**src/rtl/muldiv_unit.sv**
```systemverilog
// Iterative RV32M multiply/divide unit: shift-add multiply and restoring divide,
// one bit per cycle, ending in a registered one-cycle write-back strobe.
module muldiv_unit #(
  parameter int unsigned XLEN = 32
) (
  input  logic            CLK,
  input  logic            CLR,
  input  logic            start,
  input  logic [2:0]      funct3,
  input  logic [XLEN-1:0] a,
  input  logic [XLEN-1:0] b,
  input  logic [4:0]      rd_in,
  output logic            busy,
  output logic            done,
  output logic [XLEN-1:0] result,
  output logic [4:0]      rd_out,
  output logic            wb_we
);
  localparam int unsigned CNT_W = $clog2(XLEN);
  localparam int unsigned RD_W  = 5;
  localparam logic [XLEN-1:0] INT_MIN = {1'b1, {(XLEN-1){1'b0}}};

  typedef enum logic [1:0] {IDLE, RUN, FIX, DONE} state_t;

  state_t state_q, state_d;

  logic [2:0]      op_q, op_d;
  logic            neg_q, neg_d;
  logic [XLEN-1:0] mb_q, mb_d;
  logic [XLEN-1:0] hi_q, hi_d;
  logic [XLEN-1:0] lo_q, lo_d;
  logic [CNT_W-1:0] cnt_q, cnt_d;
  logic [XLEN-1:0] result_q, result_d;
  logic [RD_W-1:0] rd_q, rd_d;
  logic            busy_q, busy_d;
  logic            done_q, done_d;
  logic            wb_we_q, wb_we_d;

  // Operand decode at the accept edge
  logic            is_rem, a_sgn, b_sgn, a_neg, b_neg;
  logic            div_zero, div_ovf, special;
  logic [XLEN-1:0] a_mag, b_mag, special_res;

  assign is_rem      = funct3[2] & funct3[1];
  assign a_sgn       = (funct3 == 3'b001) | (funct3 == 3'b010) |
                       (funct3 == 3'b100) | (funct3 == 3'b110);
  assign b_sgn       = (funct3 == 3'b001) | (funct3 == 3'b100) | (funct3 == 3'b110);
  assign a_neg       = a_sgn & a[XLEN-1];
  assign b_neg       = b_sgn & b[XLEN-1];
  assign a_mag       = a_neg ? -a : a;
  assign b_mag       = b_neg ? -b : b;
  assign div_zero    = funct3[2] & (b == '0);
  assign div_ovf     = funct3[2] & ~funct3[0] & (a == INT_MIN) & (b == '1);
  assign special     = div_zero | div_ovf;
  assign special_res = div_zero ? (is_rem ? a : '1) : (is_rem ? '0 : INT_MIN);

  // One iteration step: hi/lo hold product halves or remainder/quotient
  logic [XLEN:0] mul_sum, div_shift, div_trial;

  assign mul_sum   = {1'b0, hi_q} + (lo_q[0] ? {1'b0, mb_q} : '0);
  assign div_shift = {hi_q, lo_q[XLEN-1]};
  assign div_trial = div_shift - {1'b0, mb_q};

  // Sign correction and result selection
  logic [2*XLEN-1:0] prod, prod_fix;
  logic [XLEN-1:0]   div_sel, div_fix, fix_res;

  assign prod     = {hi_q, lo_q};
  assign prod_fix = neg_q ? -prod : prod;
  assign div_sel  = op_q[1] ? hi_q : lo_q;
  assign div_fix  = neg_q ? -div_sel : div_sel;
  assign fix_res  = op_q[2] ? div_fix :
                    (op_q[1:0] == 2'b00) ? prod_fix[XLEN-1:0] : prod_fix[2*XLEN-1:XLEN];

  always_ff @(posedge CLK or posedge CLR) begin
    if (CLR) state_q <= IDLE;
    else     state_q <= state_d;
  end

  always_comb begin
    state_d = state_q;
    unique case (state_q)
      IDLE, DONE: state_d = start ? (special ? DONE : RUN) : IDLE;
      RUN:        if (cnt_q == CNT_W'(XLEN-1)) state_d = FIX;
      FIX:        state_d = DONE;
      default:    state_d = IDLE;
    endcase
  end

  always_comb begin
    op_d     = op_q;
    neg_d    = neg_q;
    mb_d     = mb_q;
    hi_d     = hi_q;
    lo_d     = lo_q;
    cnt_d    = cnt_q;
    result_d = result_q;
    rd_d     = rd_q;
    unique case (state_q)
      IDLE, DONE: begin
        if (start) begin
          op_d  = funct3;
          neg_d = is_rem ? a_neg : (a_neg ^ b_neg);
          mb_d  = b_mag;
          hi_d  = '0;
          lo_d  = a_mag;
          cnt_d = '0;
          rd_d  = rd_in;
          if (special) result_d = special_res;
        end
      end
      RUN: begin
        cnt_d = cnt_q + CNT_W'(1);
        if (op_q[2]) begin
          // Restoring divide: keep the trial remainder only when it did not go negative
          if (!div_trial[XLEN]) begin
            hi_d = div_trial[XLEN-1:0];
            lo_d = {lo_q[XLEN-2:0], 1'b1};
          end else begin
            hi_d = div_shift[XLEN-1:0];
            lo_d = {lo_q[XLEN-2:0], 1'b0};
          end
        end else begin
          hi_d = mul_sum[XLEN:1];
          lo_d = {mul_sum[0], lo_q[XLEN-1:1]};
        end
      end
      FIX:     result_d = fix_res;
      default: ;
    endcase
    busy_d  = (state_d == RUN) | (state_d == FIX);
    done_d  = (state_d == DONE);
    wb_we_d = done_d & (rd_d != '0);
  end

  always_ff @(posedge CLK or posedge CLR) begin
    if (CLR) begin
      op_q     <= '0;
      neg_q    <= 1'b0;
      mb_q     <= '0;
      hi_q     <= '0;
      lo_q     <= '0;
      cnt_q    <= '0;
      result_q <= '0;
      rd_q     <= '0;
      busy_q   <= 1'b0;
      done_q   <= 1'b0;
      wb_we_q  <= 1'b0;
    end else begin
      op_q     <= op_d;
      neg_q    <= neg_d;
      mb_q     <= mb_d;
      hi_q     <= hi_d;
      lo_q     <= lo_d;
      cnt_q    <= cnt_d;
      result_q <= result_d;
      rd_q     <= rd_d;
      busy_q   <= busy_d;
      done_q   <= done_d;
      wb_we_q  <= wb_we_d;
    end
  end

  assign busy   = busy_q;
  assign done   = done_q;
  assign result = result_q;
  assign rd_out = rd_q;
  assign wb_we  = wb_we_q;

endmodule
```
**config.mk**
```make
export PLATFORM = ihp-sg13g2
export DESIGN_NAME = muldiv_unit
export DESIGN_NICKNAME = d
export VERILOG_FILES = /design/src/rtl/muldiv_unit.sv
export SDC_FILE = /design/constraint.sdc
export NUM_CORES = 1
export LEC_CHECK = 0
export BUFFER_PORTS_ARGS = -buffer_cell sg13g2_buf_2
export CAP_MARGIN = 20
export CORE_AREA = 20 20 271 336
export CTS_CLUSTER_SIZE = 4
export DETAILED_ROUTE_END_ITERATION = 10
export DIE_AREA = 0 0 291 356
export PLACE_DENSITY = 0.56
export SLEW_MARGIN = 20
export SYNTH_ARGS = -nofsm -noshare
export SYNTH_HDL_FRONTEND = slang
export SYNTH_SLANG_ARGS = --single-unit
```
**constraint.sdc**
```tcl
create_clock -name CLK -period 8.75 [get_ports CLK]
set_clock_uncertainty 0.15 [all_clocks]
set_input_delay 0.4375 -clock CLK [delete_from_list [all_inputs] [get_ports CLK]]
set_output_delay 0.4375 -clock CLK [all_outputs]
set_load 0.1 [all_outputs]
```
**ihp-sg13g2_excerpts/config.mk**
```make
# Some lines of ihp-sg13g2/config.mk
# The design's config.mk overrides what is set with ?=.
export DONT_USE_CELLS += \
sg13g2_lgcp_1 \
sg13g2_sighold \
sg13g2_slgcp_1 \
sg13g2_dfrbp_2
export CORE_MARGIN ?= 17.5
export PLACE_DENSITY ?= 0.65
export MIN_ROUTING_LAYER    ?= Metal2
export MAX_ROUTING_LAYER    ?= Metal5
```
**ihp-sg13g2_excerpts/tech.lef**
```lef
# Some lines of ihp-sg13g2/lef/sg13g2_tech.lef
LAYER Metal1
  TYPE ROUTING ;
  DIRECTION HORIZONTAL ;
  PITCH 0.42 ;
  WIDTH 0.16 ;
END Metal1
LAYER Metal2
  TYPE ROUTING ;
  DIRECTION VERTICAL ;
  PITCH 0.48 ;
  WIDTH 0.20 ;
END Metal2
LAYER Metal3
  TYPE ROUTING ;
  DIRECTION HORIZONTAL ;
  PITCH 0.42 ;
  WIDTH 0.20 ;
END Metal3
LAYER Metal4
  TYPE ROUTING ;
  DIRECTION VERTICAL ;
  PITCH 0.48 ;
  WIDTH 0.20 ;
END Metal4
LAYER Metal5
  TYPE ROUTING ;
  DIRECTION HORIZONTAL ;
  PITCH 0.42 ;
  WIDTH 0.20 ;
END Metal5
# Some lines of ihp-sg13g2/lef/sg13g2_stdcell.lef
SITE CoreSite
  CLASS CORE ;
  SIZE 0.48 BY 3.78 ;
END CoreSite
```
**ihp-sg13g2_excerpts/setRC.tcl**
```tcl
# Some lines of ihp-sg13g2/setRC.tcl
# kohm/um and pF/um, for estimates until the routed wires are extracted.
set_layer_rc -layer Metal2 -resistance 2.53519E-03 -capacitance 1.69121E-04
set_layer_rc -layer Metal3 -resistance 1.54329E-03 -capacitance 1.82832E-04
set_layer_rc -layer Metal4 -resistance 6.31424E-04 -capacitance 1.66454E-04
set_layer_rc -layer Metal5 -resistance 6.84051E-04 -capacitance 8.57431E-05
set_wire_rc -signal -resistance 2.07259E-03 -capacitance 1.73072E-04
set_wire_rc -clock -resistance 2.48603E-03 -capacitance 1.44812E-04
```
**ihp-sg13g2_excerpts/cells.lib**
```liberty
/* Excerpt of the cell library that the flow read, with its values unchanged. Cells: for some kinds
   of gate, the type with the most total area after synthesis (run 1). Some cells of the worst setup
   path after synthesis (run 1) are included. Some of that path's arcs have their delay table, with
   only the index points near the path's slews and loads. Of an arc's conditions, only those that
   set its delay on the path are kept. Everything else is left out. */
/* ihp-sg13g2/lib/sg13g2_stdcell_typ_1p20V_25C.lib */
library (sg13g2_stdcell_typ_1p20V_25C) {
  delay_model : table_lookup;
  capacitive_load_unit (1,pf);
  leakage_power_unit : "1pW";
  time_unit : "1ns";
  voltage_unit : "1V";
  nom_temperature : 25;
  nom_voltage : 1.2;
  operating_conditions (sg13g2_stdcell_typ_1p20V_25C) {
    process : 1;
    temperature : 25;
    voltage : 1.2;
  }
  lu_table_template (TIMING_DELAY_7x7ds1) {
    variable_1 : input_net_transition;
    variable_2 : total_output_net_capacitance;
  }
  cell (sg13g2_a221oi_1) {
    area : 14.5152;
    pin (Y) {
      direction : "output";
      function : "!((A1*A2)+(B1*B2)+C1)";
      timing () {
        related_pin : "A2";
        timing_sense : negative_unate;
        timing_type : combinational;
        when : "(A1 * B1 * !B2 * !C1)";
        cell_rise (TIMING_DELAY_7x7ds1) {
          index_1 ("0.0186, 0.0966");
          index_2 ("0.001, 0.0234");
          values ( \
            "0.118621, 0.318279", \
            "0.148888, 0.349803" \
          );
        }
      }
    }
    pin (A1) {
      direction : "input";
      capacitance : 0.00296655;
    }
    pin (A2) {
      direction : "input";
      capacitance : 0.00300247;
    }
    pin (B1) {
      direction : "input";
      capacitance : 0.00292453;
    }
    pin (B2) {
      direction : "input";
      capacitance : 0.00302059;
    }
    pin (C1) {
      direction : "input";
      capacitance : 0.0028559;
    }
  }
  cell (sg13g2_and4_1) {
    area : 14.5152;
    pin (X) {
      direction : "output";
      function : "(A*B*C*D)";
      timing () {
        related_pin : "C";
        timing_sense : positive_unate;
        timing_type : combinational;
        cell_rise (TIMING_DELAY_7x7ds1) {
          index_1 ("0.0966, 0.174");
          index_2 ("0.001, 0.0234");
          values ( \
            "0.163985, 0.247489", \
            "0.185561, 0.270213" \
          );
        }
      }
    }
    pin (A) {
      direction : "input";
      capacitance : 0.00236977;
    }
    pin (B) {
      direction : "input";
      capacitance : 0.00249579;
    }
    pin (C) {
      direction : "input";
      capacitance : 0.00249119;
    }
    pin (D) {
      direction : "input";
      capacitance : 0.00249915;
    }
  }
  cell (sg13g2_buf_2) {
    area : 9.072;
    pin (X) {
      direction : "output";
      function : "A";
      timing () {
        related_pin : "A";
        timing_sense : positive_unate;
        timing_type : combinational;
        cell_rise (TIMING_DELAY_7x7ds1) {
          index_1 ("0.0186, 0.0966");
          index_2 ("0.001, 0.0468, 0.078");
          values ( \
            "0.0560683, 0.126202, 0.169967", \
            "0.0935084, 0.164723, 0.20844" \
          );
        }
      }
    }
    pin (A) {
      direction : "input";
      capacitance : 0.00261926;
    }
  }
  cell (sg13g2_buf_4) {
    area : 14.5152;
    pin (X) {
      direction : "output";
      function : "A";
      timing () {
        related_pin : "A";
        timing_sense : positive_unate;
        timing_type : combinational;
        cell_fall (TIMING_DELAY_7x7ds1) {
          index_1 ("0.0186, 0.0966");
          index_2 ("0.001, 0.0936");
          values ( \
            "0.0624446, 0.126646", \
            "0.0998451, 0.165055" \
          );
        }
      }
    }
    pin (A) {
      direction : "input";
      capacitance : 0.00370215;
    }
  }
  cell (sg13g2_dfrbpq_1) {
    area : 48.9888;
    cell_leakage_power : 510.516;
    pin (Q) {
      direction : "output";
      function : "IQ";
    }
    pin (CLK) {
      direction : "input";
      capacitance : 0.00276968;
    }
    pin (D) {
      direction : "input";
      capacitance : 0.00141962;
    }
    pin (RESET_B) {
      direction : "input";
      capacitance : 0.00508666;
    }
    ff (IQ,IQN) {
      clear : "RESET_B'";
      clocked_on : "CLK";
      next_state : "D";
    }
  }
  cell (sg13g2_nand2_1) {
    area : 7.2576;
    pin (Y) {
      direction : "output";
      function : "!(A*B)";
      timing () {
        related_pin : "B";
        timing_sense : negative_unate;
        timing_type : combinational;
        cell_fall (TIMING_DELAY_7x7ds1) {
          index_1 ("0.0966, 0.174");
          index_2 ("0.001, 0.0234, 0.039");
          values ( \
            "0.0596944, 0.16506, 0.229528", \
            "0.0739712, 0.196359, 0.264002" \
          );
        }
      }
    }
    pin (A) {
      direction : "input";
      capacitance : 0.00288593;
    }
    pin (B) {
      direction : "input";
      capacitance : 0.00297812;
    }
  }
  cell (sg13g2_nor4_2) {
    area : 21.7728;
    pin (Y) {
      direction : "output";
      function : "!(A+B+C+D)";
      timing () {
        related_pin : "C";
        timing_sense : negative_unate;
        timing_type : combinational;
        cell_rise (TIMING_DELAY_7x7ds1) {
          index_1 ("0.0186, 0.0966, 0.174");
          index_2 ("0.001, 0.0468");
          values ( \
            "0.0914896, 0.366506", \
            "0.115165, 0.392629", \
            "0.13108, 0.416917" \
          );
        }
      }
    }
    pin (A) {
      direction : "input";
      capacitance : 0.00575888;
    }
    pin (B) {
      direction : "input";
      capacitance : 0.00571716;
    }
    pin (C) {
      direction : "input";
      capacitance : 0.00567206;
    }
    pin (D) {
      direction : "input";
      capacitance : 0.00553397;
    }
  }
  cell (sg13g2_o21ai_1) {
    area : 9.072;
    cell_leakage_power : 126.64;
    pin (Y) {
      direction : "output";
      function : "!((A1+A2)*B1)";
    }
    pin (A1) {
      direction : "input";
      capacitance : 0.00337155;
    }
    pin (A2) {
      direction : "input";
      capacitance : 0.0033406;
    }
    pin (B1) {
      direction : "input";
      capacitance : 0.00320963;
    }
  }
  cell (sg13g2_xnor2_1) {
    area : 14.5152;
    cell_leakage_power : 194.767;
    pin (Y) {
      direction : "output";
      function : "!(A^B)";
    }
    pin (A) {
      direction : "input";
      capacitance : 0.00562179;
    }
    pin (B) {
      direction : "input";
      capacitance : 0.00508831;
    }
  }
}
```
# After elaboration in Yosys (flattened, before gate mapping)
# Cells that the tools add are included.
# op_classes
n_mux,31
n_addsub,7
bitwise_logic,17
reduce_logical,10
n_eq_ne,15
# op_table
op,count
32-bit 2-to-1 mux,17
32-bit one-hot mux with 2 select lines,3
32-bit negator,3
"32-bit equality test, second input constant",2
64-bit 2-to-1 mux,1
64-bit negator,1
32-bit by 32-bit adder with 33-bit output,1
33-bit by 32-bit subtractor with 33-bit output,1
32-bit zero test,1
5-bit 2-to-1 mux,3
5-bit one-hot mux with 2 select lines,1
1-bit bitwise AND,8
"2-bit equality test, second input constant",4
1-bit bitwise OR,7
"3-bit equality test, second input constant",2
2-bit 2-to-1 mux,3
2-bit one-hot mux with 3 select lines,1
"5-bit by 1-bit adder with 5-bit output, second input constant",1
"5-bit equality test, second input constant",1
5-bit nonzero test,1
"2-bit by 1-bit equality test with 1-bit output, second input constant",2
2-bit zero test,2
"2-bit inequality test, second input constant",2
2-bit AND reduction,2
8 further kinds,10
# word_totals
elab_cells,92
reg_bits,147

# Depth between registers and ports, before layout
# Gate-level depths: netlist (run 1).
# logic_depth
ltp_word,10
depth_mapped,19
mapped_depth_nobuf,12

# Worst setup path before layout (run 1)
# Ideal clock, no wire load.
# synth_timing
kind,input to register
start,input port a[1]
end,"register result_q[31], in the netlist result[31]"
cell_stages,16
n_path_buf,5
setup_slack_ns,6.174
setup_ns,0.122
t_arrival_ns,2.304
cell_sequence,buf_4 > nor4_2 > and4_1 > buf_2 > nand4_1 > buf_2 > nor4_2 > nand4_1 > nor3_2 > nand2b_2 > nor4_2 > a221oi_1 > buf_4 > buf_8 > a221oi_1 > nand2_1
# synth_via
elab_chain_len,6
# synth_lines
element,line_no,text
"start, declared",10,"input logic [XLEN-1:0] a,"
32-bit equality test,53,assign div_ovf = funct3[2] & ~funct3[0] & (a == INT_MIN) & (b == '1);
1-bit bitwise AND (2 in series),53,
1-bit bitwise OR,54,assign special = div_zero | div_ovf;
2-bit inequality test (no line),-,
3-bit AND reduction (no line),-,
"end signal, assigned",156,result_q <= result_d;
"end, declared",33,"logic [XLEN-1:0] result_q, result_d;"
# Every way passes these cells.
# A chain may end at the register's enable or synchronous reset.

# Worst setup path in the final report (run 1)
# layout_timing
start,input port a[1]
end,"register result_q[3], in the netlist result[3]"
# Same word-level chain as after synthesis.

# Use of the excerpt's cells after synthesis (run 1)
# synth_cells_by_type
cell,count,total_area_um2
dfrbpq_1,147,7201.4
o21ai_1,379,3438.3
xnor2_1,165,2395.0
nand2_1,306,2220.8
a221oi_1,48,696.7
buf_2,55,499.0
buf_4,30,435.5
nor4_2,9,196.0
and4_1,5,72.6
other types (35),1377,13914.4
all cells,2521,31069.6

# Slew, load and delay along the worst setup path after synthesis (run 1)
# Ideal clock, no wire load.
# synth_launch
kind,input to register
port_arrival_ns,0.4375
# synth_path_arcs
cell,pins,edge_in_out,input_transition_ns,fanout,load_cap_pF,cell_delay_ns
buf_4,A -> X,fall -> fall,0.0000,5,0.0209,0.0673
nor4_2,C -> Y,fall -> rise,0.0303,3,0.0081,0.1380
and4_1,C -> X,rise -> rise,0.1307,1,0.0027,0.1797
buf_2,A -> X,rise -> rise,0.0386,4,0.0122,0.0828
nand4_1,C -> Y,rise -> fall,0.0374,1,0.0026,0.0980
buf_2,A -> X,fall -> fall,0.0694,5,0.0176,0.1073
nor4_2,B -> Y,fall -> rise,0.0411,4,0.0123,0.1819
nand4_1,C -> Y,rise -> fall,0.1665,3,0.0114,0.2090
nor3_2,C -> Y,fall -> rise,0.1676,2,0.0087,0.1211
nand2b_2,B -> Y,rise -> fall,0.1115,2,0.0087,0.0720
nor4_2,A -> Y,fall -> rise,0.0542,1,0.0029,0.1344
a221oi_1,C1 -> Y,rise -> fall,0.0962,1,0.0036,0.0584
buf_4,A -> X,fall -> fall,0.0781,10,0.0454,0.1221
buf_8,A -> X,fall -> fall,0.0500,10,0.0297,0.0882
a221oi_1,A2 -> Y,fall -> rise,0.0276,1,0.0031,0.1408
nand2_1,B -> Y,rise -> fall,0.1158,1,0.0014,0.0654
# synth_path_end
t_arrival_ns,2.3038
t_required_ns,8.4777
setup_slack_ns,6.1739

==> impl_metrics.prom, run 1 <==
# TYPE chip_impl_metric gauge
chip_impl_metric{name="postRouteAntennaNets",unit=""} 0
chip_impl_metric{name="wl",unit="microns"} 78000
chip_impl_metric{name="tritoncts_num_sinks",unit=""} 147
chip_impl_metric{name="metal3_wirelength",unit="microns"} 36300
chip_impl_metric{name="cp_max_fo",unit=""} 8
chip_impl_info{name="timing.critical_path.slowest_stage_cell",value="nor4_2"} 1
chip_impl_metric{name="final_critical_path_share_of_the_clock_period",unit="%"} 40.0
chip_impl_metric{name="yosys_register_bits",unit=""} 147
chip_impl_metric{name="place_worst_setup_slack",unit="ps"} 4900
chip_impl_metric{name="ios",unit=""} 115
chip_impl_metric{name="drive_gt1_share",unit="%"} 7.58
chip_impl_metric{name="worstPathBufferInverterCount",unit=""} 4
chip_impl_info{name="ys.flop_type",value="dfrbpq_1"} 1
chip_impl_metric{name="place.port_buffers",unit=""} 114
chip_impl_metric{name="powerDensity",unit="nW/um^2"} 183
chip_impl_metric{name="worst-endpoint-required",unit="ps"} 8770
chip_impl_metric{name="gr-total-overflow",unit=""} 0
chip_impl_metric{name="fp.dieArea",unit="sq um"} 104000
chip_impl_metric{name="initial_core_util",unit="%"} 40.0
chip_impl_metric{name="rows",unit=""} 82
chip_impl_metric{name="wl_metal2",unit="microns"} 37900
chip_impl_metric{name="final-max-slew-violation-count",unit=""} 0
chip_impl_metric{name="synth_seq_area_share",unit="%"} 23.2
chip_impl_metric{name="grtUsageTotal",unit="%"} 9.73
chip_impl_info{name="worstPathCellList",value="buf_2 > nor4_2 > and4_1 > nand4_1 > nor4_2 > nand4_1 > nor3_2 > nand2b_2 > nor4_2 > a221oi_1 > buf_1 > buf_1 > buf_1 > nor2_1 > a21oi_1 > o21ai_1"} 1
chip_impl_metric{name="cts.path.max_buffers",unit=""} 3
chip_impl_metric{name="num_antenna_cells",unit=""} 0
chip_impl_info{name="run_status",value="finished with violations"} 1
chip_impl_info{name="ys_top_cells_by_area",value="dfrbpq_1 23%, o21ai_1 11%, xnor2_1 7.7%"} 1
chip_impl_metric{name="number_of_antenna_violations_at_the_first_check_in_global_routing",unit=""} 0
chip_impl_metric{name="drv.max_cap_violation_count",unit=""} 0
chip_impl_metric{name="core_area",unit="sq um"} 77700
chip_impl_metric{name="post_cts_hold_buffers",unit=""} 0
chip_impl_metric{name="clock_insertion_delay_at_the_later_pin_of_the_skew_report",unit="ps"} 300
chip_impl_metric{name="place_congestion",unit=""} 0.520
chip_impl_metric{name="tapCellCount",unit=""} 0
chip_impl_info{name="critPathLaunchType",value="input port"} 1
chip_impl_metric{name="synthesis.area",unit="sq um"} 31100
chip_impl_info{name="synth.top_cells.by_count",value="379 x o21ai_1, 306 x nand2_1, 218 x buf_1"} 1
chip_impl_metric{name="grt_pass1_wl",unit="microns"} 118000
chip_impl_metric{name="drt_pass1_iterations",unit=""} 5
chip_impl_metric{name="synth_top_area_share",unit="%"} 23.2
chip_impl_metric{name="post_synth.cell_area_avg",unit="sq um"} 12.3
chip_impl_metric{name="postCtsSetupRepairBufs",unit=""} 0
chip_impl_metric{name="crit_arrival",unit="ps"} 3520
chip_impl_metric{name="clkSlewWorstSetupHoldPaths",unit="ps"} 20
chip_impl_metric{name="post_synth_num_cell_types",unit=""} 44
chip_impl_metric{name="hpwlAfterDp",unit="microns"} 63500
chip_impl_metric{name="yosys_warnings",unit=""} 1
chip_impl_metric{name="die_h",unit="microns"} 356
chip_impl_metric{name="post_cts.resized_instances",unit=""} 0
chip_impl_metric{name="area_growth_syn_to_layout",unit="%"} 4.81
chip_impl_metric{name="drt-initial-drc-count",unit=""} 1236
chip_impl_metric{name="routed-via-count",unit=""} 17500
chip_impl_metric{name="power.ir.vdd_worst",unit="mV"} 3.65
chip_impl_info{name="cp-end-kind",value="flip-flop"} 1
chip_impl_metric{name="finish.net_count",unit=""} 2675
chip_impl_metric{name="numCtsBuffers",unit=""} 49
chip_impl_info{name="type_of_the_most_critical_hold_path",value="flip-flop to flip-flop"} 1
chip_impl_info{name="synth_area_leader_cell",value="dfrbpq_1"} 1
chip_impl_metric{name="die_w",unit="microns"} 291
chip_impl_metric{name="finalSetupViolCount",unit=""} 0
chip_impl_info{name="critical-path-top-delay-family",value="simple AND/OR/NAND/NOR gates"} 1
chip_impl_metric{name="vias_in_the_first_global_route",unit=""} 17100
chip_impl_metric{name="viasPerCell",unit=""} 6.70
chip_impl_metric{name="p_leak",unit="nW"} 2970
chip_impl_metric{name="drv_fanout",unit=""} 1
chip_impl_metric{name="finalWorstPathRequiredPeriod",unit="ps"} 3500
chip_impl_info{name="worstSetupPathType",value="input port to flip-flop"} 1
chip_impl_info{name="cts_tree",value="built"} 1
chip_impl_metric{name="worst_slew_margin_rel",unit="%"} 75.2
chip_impl_info{name="rsz0062_at_grt",value="no"} 1
chip_impl_metric{name="fmax",unit="GHz"} 0.286
chip_impl_metric{name="dr_wl_cell",unit="microns"} 29.9
chip_impl_metric{name="post_synth_inst_count",unit=""} 2521
chip_impl_metric{name="clock_tree.htree_level_count",unit=""} 5
chip_impl_info{name="violations",value="fanout limit"} 1
chip_impl_metric{name="metal4_length",unit="microns"} 3760
chip_impl_metric{name="pin_count_of_the_biggest_net_entering_global_routing",unit=""} 17
chip_impl_info{name="synth_most_common_cell",value="o21ai_1"} 1
chip_impl_metric{name="final.setup.worst_slack",unit="ps"} 5250
chip_impl_metric{name="final-hold-violation-count",unit=""} 0
chip_impl_metric{name="worst_path_largest_cell_delay",unit="ps"} 350
chip_impl_info{name="clockRootBuffer",value="buf_16"} 1
chip_impl_metric{name="timing_worst_slew_pin_value",unit="ps"} 622
chip_impl_metric{name="totalNegativeSetupSlack",unit="ps"} 0
chip_impl_metric{name="synth_fp_nets",unit=""} 2596
chip_impl_metric{name="drc",unit=""} 0
## through the flow
step	cells	utilization, %	hold slack (ps)	instance area [sq um]	power, mW
floorplan	2521	-	120	31100	4.27
global placement	2549	39.0	121	30300	4.73
detailed placement	2549	39.0	126	30300	4.77
CTS	2611	41.9	132	32600	5.92
global route	2611	41.9	151	32600	6.36
finish	2611	41.9	129	32600	5.95
## placed cells by master (no fill, tap or decap), types with 2 or more instances in the layout
| master | synthesis | final |
|---|---|---|
| or3_2 | 2 | 2 |
| xor2_1 | 67 | 67 |
| or4_2 | 2 | 2 |
| or2_2 | 4 | 4 |
| and3_1 | 14 | 14 |
| nor3_2 | 3 | 3 |
| and2_1 | 32 | 32 |
| inv_4 | 4 | 4 |
| a22oi_1 | 54 | 54 |
| or2_1 | 32 | 32 |
| inv_1 | 74 | 87 |
| buf_2 | 55 | 114 |
| nand3_1 | 69 | 69 |
| nand2b_1 | 66 | 66 |
| nand4_1 | 32 | 32 |
| o21ai_1 | 379 | 379 |
| mux2_2 | 2 | 2 |
| and4_1 | 5 | 5 |
| nor4_2 | 9 | 9 |
| mux2_1 | 57 | 57 |
| inv_2 | 4 | 4 |
| nor4_1 | 23 | 23 |
| nor2b_1 | 58 | 58 |
| nand3b_1 | 9 | 9 |
| a221oi_1 | 48 | 48 |
| nor2_1 | 186 | 186 |
| or3_1 | 18 | 18 |
| buf_1 | 218 | 261 |
| nor3_1 | 66 | 66 |
| a21o_1 | 45 | 45 |
| xnor2_1 | 165 | 165 |
| nand2_1 | 306 | 306 |
| dfrbpq_1 | 147 | 147 |
| buf_16 | 8 | 49 |
| or4_1 | 18 | 18 |
| a21oi_1 | 168 | 168 |
## final cells by class
class	instances	area, sq um
inverter	82	475
timing repair buffer	375	2930
clock buffer	49	2220
sequential	147	7200
multi-input combinational	1945	19700
fill	5020	45100
clock inverter	13	70.8
## worst register-to-register path: stages, from the launching register on
cell,delay [ps]
dfrbpq_1,300
buf_1,210
buf_1,190
buf_1,200
buf_1,200
nand2_1,120
xnor2_1,140
nor3_1,90
nor2b_1,100
a21o_1,130
a221oi_1,520
a221oi_1,240
nand3b_1,180
or2_1,130
a221oi_1,180
a21oi_1,100
or4_1,200
## sequential cells by signal, indices dropped and copies added, names as in the netlist
register / flops
done: 1
op_q: 3
state_q: 2
cnt_q: 5
neg_q: 1
result: 32
hi_q: 32
mb_q: 32
rd_out: 5
lo_q: 32
busy: 1
wb_we: 1
## cell families (layout without fill, tap and decap cells)
family / count (synthesis) / count (layout) / share of synthesized area (%)
buf+inv: 429 / 519 / 13.5
flops: 147 / 147 / 23.2
compound gates: 695 / 695 / 22.0
xor+xnor: 232 / 232 / 10.8
mux: 60 / 60 / 3.58
simple gates: 958 / 958 / 26.9
## final timing paths
| kind | startpoint | endpoint | slack, ps | cells past startpoint |
|---|---|---|---|---|
| max in group asynchronous | CLR | hi_q[2] | 6840 | 7 |
| hold / removal | mb_q[15] | mb_q[15] | 130 | 2 |
| hold reg to reg | mb_q[15] | mb_q[15] | 130 | 2 |
| setup reg to reg | lo_q[0] | hi_q[30] | 5260 | 16 |
| min in group asynchronous | CLR | rd_out[1] | 260 | 2 |
| setup / recovery | a[1] | result[3] | 5250 | 16 |
## power by group
part | total (mW) | switching, mW | internal, mW
registers | 1.55 | 0.242 | 1.31
clock network | 1.14 | 0.320 | 0.815
logic | 3.27 | 2.01 | 1.26
## per-layer routing
metal / track usage, % / part of all wire (%) / vias to the layer above
Metal5: 0 / 0.072 / -
Metal4: 0.132 / 4.8 / 10
Metal3: 16.2 / 47 / 566
Metal2: 23.3 / 49 / 8136
Metal1: - / - / 8792
(Power assumes the default switching activity.)
==> run 2, diff against run 1 <==
Settings changed: ABC_AREA set to 1, CORE_AREA 20 20 271 336 to 20 20 251 311, DIE_AREA 0 0 291 356 to 0 0 271 331, PLACE_DENSITY 0.56 to 0.58.
Clock period 8.75 ns to 2.88 ns, I/O delays scaled along.
==> impl_metrics.prom, run 2 <==
# TYPE chip_impl_metric gauge
chip_impl_metric{name="yosys_warnings",unit=""} 1
chip_impl_metric{name="pin_count_of_the_biggest_net_entering_global_routing",unit=""} 17
chip_impl_metric{name="viasPerCell",unit=""} 5.83
chip_impl_metric{name="metal3_wirelength",unit="microns"} 33600
chip_impl_metric{name="area_growth_syn_to_layout",unit="%"} 40.4
chip_impl_info{name="rsz0062_at_grt",value="yes"} 1
chip_impl_metric{name="post_synth_num_cell_types",unit=""} 35
chip_impl_metric{name="metal4_length",unit="microns"} 6660
chip_impl_metric{name="post_synth_inst_count",unit=""} 2382
chip_impl_metric{name="final-max-slew-violation-count",unit=""} 0
chip_impl_metric{name="power.ir.vdd_worst",unit="mV"} 12.6
chip_impl_metric{name="post_synth.cell_area_avg",unit="sq um"} 11.0
chip_impl_metric{name="worst-r2r-setup-slack",unit="ps"} -850
chip_impl_metric{name="place_congestion",unit=""} 0.535
chip_impl_metric{name="worst_slew_margin_rel",unit="%"} 80.7
chip_impl_info{name="regToRegStartpoint",value="lo_q[1]"} 1
chip_impl_metric{name="worst_path_largest_cell_delay",unit="ps"} 190
chip_impl_info{name="run_status",value="finished with violations"} 1
chip_impl_info{name="r2r_end",value="result[22]"} 1
chip_impl_metric{name="drv_fanout",unit=""} 1
chip_impl_metric{name="clock_insertion_delay_at_the_later_pin_of_the_skew_report",unit="ps"} 300
chip_impl_metric{name="gr-total-overflow",unit=""} 0
chip_impl_metric{name="finalSetupViolCount",unit=""} 74
chip_impl_metric{name="numCtsBuffers",unit=""} 49
chip_impl_metric{name="crit_arrival",unit="ps"} 3800
chip_impl_info{name="critPathLaunchType",value="input port"} 1
chip_impl_metric{name="drc",unit=""} 0
chip_impl_metric{name="synthesis.area",unit="sq um"} 26300
chip_impl_metric{name="initial_core_util",unit="%"} 39.7
chip_impl_metric{name="drt-initial-drc-count",unit=""} 1154
chip_impl_info{name="cp-end-kind",value="flip-flop"} 1
chip_impl_info{name="final_common_cell",value="buf_1"} 1
chip_impl_info{name="worstSetupPathType",value="input port to flip-flop"} 1
chip_impl_metric{name="die_h",unit="microns"} 331
chip_impl_metric{name="place.port_buffers",unit=""} 114
chip_impl_metric{name="synth_top_area_share",unit="%"} 27.4
chip_impl_metric{name="synth_fp_nets",unit=""} 2457
chip_impl_info{name="clockRootBuffer",value="buf_16"} 1
chip_impl_info{name="critical-path-top-delay-family",value="simple AND/OR/NAND/NOR gates"} 1
chip_impl_metric{name="ios",unit=""} 115
chip_impl_metric{name="yosys_register_bits",unit=""} 147
chip_impl_info{name="synth_most_common_cell",value="nand2_1"} 1
chip_impl_metric{name="totalNegativeSetupSlack",unit="ps"} -51320
chip_impl_metric{name="powerDensity",unit="nW/um^2"} 536
chip_impl_metric{name="fp.dieArea",unit="sq um"} 89700
chip_impl_metric{name="wl",unit="microns"} 77900
chip_impl_metric{name="cp_max_fo",unit=""} 7
chip_impl_info{name="hp-start",value="b[0]"} 1
chip_impl_metric{name="hpwlAfterDp",unit="microns"} 57600
chip_impl_info{name="violations",value="fanout limit, setup timing"} 1
chip_impl_metric{name="rows",unit=""} 76
chip_impl_metric{name="fmax",unit="GHz"} 0.265
chip_impl_metric{name="drt_pass1_iterations",unit=""} 4
chip_impl_info{name="ys_top_cells_by_area",value="dfrbpq_1 27%, a21oi_1 10%, nand2_1 9.7%"} 1
chip_impl_metric{name="worstSetupPathDepth",unit=""} 46
chip_impl_metric{name="core_area",unit="sq um"} 66200
chip_impl_metric{name="timing_worst_slew_pin_value",unit="ps"} 483
chip_impl_metric{name="worst-endpoint-required",unit="ps"} 2910
chip_impl_info{name="cts_tree",value="built"} 1
chip_impl_metric{name="grtUsageTotal",unit="%"} 11.5
chip_impl_metric{name="wl_metal2",unit="microns"} 37500
chip_impl_info{name="synth_area_leader_cell",value="dfrbpq_1"} 1
chip_impl_metric{name="worstPathBufferInverterCount",unit=""} 16
chip_impl_metric{name="number_of_antenna_violations_at_the_first_check_in_global_routing",unit=""} 0
chip_impl_metric{name="synth_seq_area_share",unit="%"} 27.4
chip_impl_info{name="synth.top_cells.by_count",value="351 x nand2_1, 291 x a21oi_1, 286 x inv_1"} 1
chip_impl_info{name="most-common-layout-cells",value="759 x buf_1, 286 x inv_1, 261 x nand2_1, 258 x a21oi_1, 258 x o21ai_1"} 1
chip_impl_info{name="critical_path.endpoint",value="result[11]"} 1
chip_impl_metric{name="clkSlewWorstSetupHoldPaths",unit="ps"} 20
chip_impl_metric{name="final_critical_path_share_of_the_clock_period",unit="%"} 131
chip_impl_info{name="critical_path.startpoint",value="a[0]"} 1
chip_impl_metric{name="clock_tree.htree_level_count",unit=""} 5
chip_impl_info{name="ys.flop_type",value="dfrbpq_1"} 1
chip_impl_metric{name="drv.max_cap_violation_count",unit=""} 0
chip_impl_metric{name="num_antenna_cells",unit=""} 0
chip_impl_info{name="path_common_cell",value="nor2_2"} 1
chip_impl_metric{name="grt_pass1_wl",unit="microns"} 121000
chip_impl_metric{name="reg2reg_depth",unit=""} 38
chip_impl_metric{name="layout.filler_cells",unit=""} 3898
chip_impl_metric{name="finalWorstPathRequiredPeriod",unit="ps"} 3770
chip_impl_metric{name="dr_wl_cell",unit="microns"} 23.8
chip_impl_metric{name="drive_gt1_share",unit="%"} 14.6
chip_impl_info{name="timing.critical_path.slowest_stage_cell",value="and3_2"} 1
chip_impl_metric{name="final.setup.worst_slack",unit="ps"} -889
chip_impl_metric{name="die_w",unit="microns"} 271
chip_impl_metric{name="final_util",unit="%"} 55.7
chip_impl_metric{name="final-hold-violation-count",unit=""} 0
chip_impl_metric{name="finish.net_count",unit=""} 3337
chip_impl_metric{name="cts.path.max_buffers",unit=""} 3
chip_impl_info{name="type_of_the_most_critical_hold_path",value="input port to flip-flop"} 1
chip_impl_metric{name="p_leak",unit="nW"} 2060
chip_impl_metric{name="postRouteAntennaNets",unit=""} 0
chip_impl_metric{name="tapCellCount",unit=""} 0
chip_impl_metric{name="tritoncts_num_sinks",unit=""} 147
chip_impl_metric{name="routed-via-count",unit=""} 19100
chip_impl_metric{name="vias_in_the_first_global_route",unit=""} 18700
## run 2: cell types whose count changed after synthesis, moves of 43 or more
cell      change
nor2_1       +80
buf_1        -57
inv_1       +212
nand2_1      +45
xor2_1       -45
xnor2_1      -92
o21ai_1     -121
a21oi_1     +123
mux2_1       -54
a221oi_1     -43
buf_2        -45
nand3_1      +81
## run 2: layout make-up
class,instances,area (sq um),share of cell area (%)
Multi-Input combinational cell,1755,16600,44.9
Timing Repair Buffer,1014,9140,24.8
Sequential cell,147,7210,19.5
Clock buffer,49,2220,6.03
Inverter,295,1680,4.56
Clock inverter,13,70.8,0.192
## run 2: metal layers
| metal | share of wire [%] | track usage (%) | vias up |
|---|---|---|---|
| Metal5 | 0.14 | 0.0385 | - |
| Metal4 | 8.5 | 1.43 | 10 |
| Metal3 | 43 | 17.6 | 869 |
| Metal2 | 48 | 28.0 | 8522 |
| Metal1 | - | - | 9669 |
## run 2: power by group
group | total, mW | internal [mW] | switching, mW
Combinational | 11.7 | 4.74 | 6.99
Clock | 3.39 | 2.48 | 0.910
Sequential | 4.65 | 4.10 | 0.543
## run 2: tightest hold or removal path: stages
cell and delay [ps]:
buf_2 70, inv_1 40, buf_1 110, o21ai_1 70
## run 2: stage by stage
| stage | worst slack, ps | std cells | total power [mW] | hold slack, ps | instance area (sq um) |
|---|---|---|---|---|---|
| 2_1_floorplan | -582 | 2382 | 12.1 | 101 | 27000 |
| 5_1_grt | -1140 | 3273 | 21.2 | 28.6 | 36900 |
| 3_3_place_gp | -915 | 2888 | 14.7 | 124 | 30600 |
| 6_report | -889 | 3273 | 19.8 | 30.2 | 36900 |
| 4_1_cts | -638 | 3311 | 18.9 | 4.50 | 36400 |
| 3_5_place_dp | -985 | 2888 | 14.9 | 124 | 30600 |
## run 2: timing repair
action / CTS / global route
endpoints found under the setup margin: 71 / 84
resized for setup: 58 / 120
hold buffers: 66 / 0
setup buffers: 296 / 65
hold endpoints to repair: 73 / 0
pin swaps: 29 / 82
## run 2: cell families after synthesis
family                    after synthesis  synth area share [%]
and+or+nand+nor                      1014                  31.9
xor gates and xnor gates               95                  5.25
buffers and inverters                 480                  12.2
DFF                                   147                  27.4
AOI/OAI and AO/OA                     643                  23.1
muxes                                   3                 0.207
## run 2: worst min path at each step
stage          endpoint  slack (ps)  cells past startpoint
3_5_place_dp   cnt_q[1]         120                      2
2_1_floorplan  lo_q[31]         100                      2
6_report        mb_q[0]          30                      4
3_3_place_gp   cnt_q[1]         120                      2
5_1_grt         mb_q[8]          30                      5
4_1_cts        lo_q[14]           5                      6
==> run 3, diff against run 2 <==
Settings changed: CTS_BUF_LIST set to sg13g2_buf_2 sg13g2_buf_4 sg13g2_buf_8.
==> impl_metrics.prom, run 3 (synthesized netlist as in run 2, its figures left out) <==
# TYPE chip_impl_metric gauge
chip_impl_info{name="regToRegStartpoint",value="lo_q[1]"} 1
chip_impl_metric{name="worst-r2r-setup-slack",unit="ps"} -1000
chip_impl_metric{name="final.setup.worst_slack",unit="ps"} -997
chip_impl_metric{name="die_w",unit="microns"} 271
chip_impl_metric{name="pin_count_of_the_biggest_net_entering_global_routing",unit=""} 17
chip_impl_metric{name="tritoncts_num_sinks",unit=""} 147
chip_impl_info{name="r2r_end",value="result[22]"} 1
chip_impl_metric{name="clkPwrFrac",unit="%"} 11.0
chip_impl_info{name="critPathLaunchType",value="flip-flop"} 1
chip_impl_metric{name="tapCellCount",unit=""} 0
chip_impl_metric{name="seqPwrFrac",unit="%"} 25.9
chip_impl_metric{name="grtUsageTotal",unit="%"} 11.1
chip_impl_metric{name="power_switching_share",unit="%"} 44.8
chip_impl_metric{name="worst-endpoint-required",unit="ps"} 2920
chip_impl_info{name="final_common_cell",value="buf_1"} 1
chip_impl_metric{name="drt_pass1_iterations",unit=""} 5
chip_impl_metric{name="metal3_wirelength",unit="microns"} 33300
chip_impl_metric{name="rows",unit=""} 76
chip_impl_metric{name="wl_metal2",unit="microns"} 37600
chip_impl_info{name="run_status",value="finished with violations"} 1
chip_impl_metric{name="timing_worst_slew_pin_value",unit="ps"} 488
chip_impl_metric{name="vias_in_the_first_global_route",unit=""} 18300
chip_impl_metric{name="clock_insertion_delay_at_the_later_pin_of_the_skew_report",unit="ps"} 330
chip_impl_metric{name="p_leak",unit="nW"} 2090
chip_impl_info{name="cp-end-kind",value="flip-flop"} 1
chip_impl_metric{name="worst_slew_margin_rel",unit="%"} 80.5
chip_impl_info{name="violations",value="fanout limit, setup timing"} 1
chip_impl_metric{name="worstSetupPathDepth",unit=""} 39
chip_impl_metric{name="reg2reg_depth",unit=""} 39
chip_impl_metric{name="final_util",unit="%"} 54.1
chip_impl_metric{name="num_antenna_cells",unit=""} 0
chip_impl_metric{name="clock_tree.htree_level_count",unit=""} 5
chip_impl_metric{name="fp.dieArea",unit="sq um"} 89700
chip_impl_metric{name="area_growth_syn_to_layout",unit="%"} 36.3
chip_impl_metric{name="place.port_buffers",unit=""} 114
chip_impl_info{name="most-common-layout-cells",value="737 x buf_1, 286 x inv_1, 263 x nand2_1, 258 x o21ai_1, 255 x a21oi_1"} 1
chip_impl_metric{name="cp_max_fo",unit=""} 3
chip_impl_metric{name="ios",unit=""} 115
chip_impl_metric{name="finish.cell_count_without_fillers",unit=""} 3258
chip_impl_info{name="rsz0062_at_grt",value="yes"} 1
chip_impl_metric{name="place_congestion",unit=""} 0.535
chip_impl_metric{name="initial_core_util",unit="%"} 39.7
chip_impl_metric{name="drv_fanout",unit=""} 1
chip_impl_metric{name="layout.filler_cells",unit=""} 4006
chip_impl_info{name="worstHoldEndpoint",value="mb_q[5]"} 1
chip_impl_metric{name="viasPerCell",unit=""} 5.80
chip_impl_metric{name="power.ir.vdd_worst",unit="mV"} 12.0
chip_impl_metric{name="clkSlewWorstSetupHoldPaths",unit="ps"} 30
chip_impl_metric{name="drv.max_cap_violation_count",unit=""} 0
chip_impl_metric{name="numCtsBuffers",unit=""} 49
chip_impl_metric{name="gr-total-overflow",unit=""} 0
chip_impl_info{name="timing.critical_path.slowest_stage_cell",value="dfrbpq_2"} 1
chip_impl_metric{name="finalWorstPathRequiredPeriod",unit="ps"} 3880
chip_impl_info{name="cts_tree",value="built"} 1
chip_impl_metric{name="drive_gt1_share",unit="%"} 14.8
chip_impl_metric{name="drt-initial-drc-count",unit=""} 1207
chip_impl_metric{name="grt_pass1_wl",unit="microns"} 118000
chip_impl_metric{name="worstPathBufferInverterCount",unit=""} 6
chip_impl_metric{name="fmax",unit="GHz"} 0.258
chip_impl_metric{name="finalSetupViolCount",unit=""} 76
chip_impl_metric{name="finish.net_count",unit=""} 3322
chip_impl_metric{name="hpwlAfterDp",unit="microns"} 57600
chip_impl_metric{name="routed-via-count",unit=""} 18900
chip_impl_metric{name="worst_path_largest_cell_delay",unit="ps"} 180
chip_impl_metric{name="final-hold-violation-count",unit=""} 0
chip_impl_metric{name="powerDensity",unit="nW/um^2"} 500
chip_impl_info{name="clockRootBuffer",value="buf_8"} 1
chip_impl_metric{name="number_of_antenna_violations_at_the_first_check_in_global_routing",unit=""} 0
chip_impl_metric{name="cts.path.max_buffers",unit=""} 3
chip_impl_metric{name="timing.hold.worst_path_depth",unit=""} 4
chip_impl_info{name="path_common_cell",value="nor2_2"} 1
chip_impl_info{name="type_of_the_most_critical_hold_path",value="input port to flip-flop"} 1
chip_impl_metric{name="metal4_length",unit="microns"} 6240
chip_impl_info{name="hp-start",value="b[5]"} 1
chip_impl_metric{name="placedCellCount",unit=""} 2888
chip_impl_metric{name="drc",unit=""} 0
chip_impl_metric{name="dr_wl_cell",unit="microns"} 23.7
chip_impl_metric{name="share_comb_of_total_power",unit="%"} 63.1
chip_impl_metric{name="core_area",unit="sq um"} 66200
chip_impl_metric{name="internal-power",unit="mW"} 9.88
chip_impl_info{name="worstSetupPathType",value="flip-flop to flip-flop"} 1
chip_impl_metric{name="place_worst_setup_slack",unit="ps"} -985
chip_impl_metric{name="wl",unit="microns"} 77200
chip_impl_metric{name="final-max-slew-violation-count",unit=""} 0
chip_impl_metric{name="final_critical_path_share_of_the_clock_period",unit="%"} 135
chip_impl_metric{name="die_h",unit="microns"} 331
chip_impl_metric{name="postRouteAntennaNets",unit=""} 0
chip_impl_metric{name="crit_arrival",unit="ps"} 3920
chip_impl_info{name="critical-path-top-delay-family",value="simple AND/OR/NAND/NOR gates"} 1
chip_impl_metric{name="switching_power",unit="mW"} 8.02
run 3: worst max path at each step:
stage	startpoint	to	slack, ps
final	lo_q[1]	result[22]	-1000
after global routing	lo_q[1]	result[28]	-1300
after CTS	lo_q[0]	result[22]	-650
after detailed placement	a[1]	result[24]	-980
after global placement	a[1]	result[4]	-910
after floorplan	lo_q[0]	result[31]	-580
run 3: tightest hold or removal path, stage by stage:
cell	delay, ps
buf_2	70
buf_1	100
xor2_1	90
a21oi_1	70
run 3: area by class of cell:
type / count / area (sq um) / area share, %
Multi-Input combinational cell: 1755 / 16600 / 46.3
Timing Repair Buffer: 999 / 9120 / 25.5
Sequential cell: 147 / 7210 / 20.1
Inverter: 295 / 1690 / 4.71
Clock buffer: 49 / 1160 / 3.23
Clock inverter: 13 / 70.8 / 0.198
run 3: repair_timing:
item	4_1_cts	5_1_grt
gates resized for setup	50	130
pin swaps	25	73
setup endpoints to repair	71	85
endpoints found under the hold margin	84	0
setup buffers	225	108
hold buffers	71	0
run 3: power groups by stage:
stage | combinational (mW) | clock (mW) | sequential [mW]
after floorplan | 7.15 | 0 | 4.91
after global placement | 10.0 | 0 | 4.64
after detailed placement | 10.2 | 0 | 4.64
after CTS | 10.5 | 1.97 | 4.63
after global routing | 12.5 | 2.08 | 4.73
final | 11.3 | 1.96 | 4.64
run 3: metrics by stage:
| stage | hold slack, ps | instance area, sq um | total power, mW | setup TNS, ps |
|---|---|---|---|---|
| 2_1_floorplan | 101 | 27000 | 12.1 | -18150 |
| 3_5_place_dp | 124 | 30600 | 14.9 | -52440 |
| 5_1_grt | 1.11 | 35800 | 19.3 | -71220 |
| 4_1_cts | 0.651 | 34900 | 17.1 | -32290 |
| 3_3_place_gp | 124 | 30600 | 14.7 | -46850 |
| 6_report | 28.2 | 35800 | 17.9 | -47910 |
run 3: metal layers:
metal   global-route usage (%)  share of wire [%]  vias to the layer above
Metal3                    17.3                 43                      815
Metal2                    27.1                 49                     8436
Metal1                       -                  -                     9636
Metal4                    1.26                8.1                       11
Metal5                       0              0.067                        -
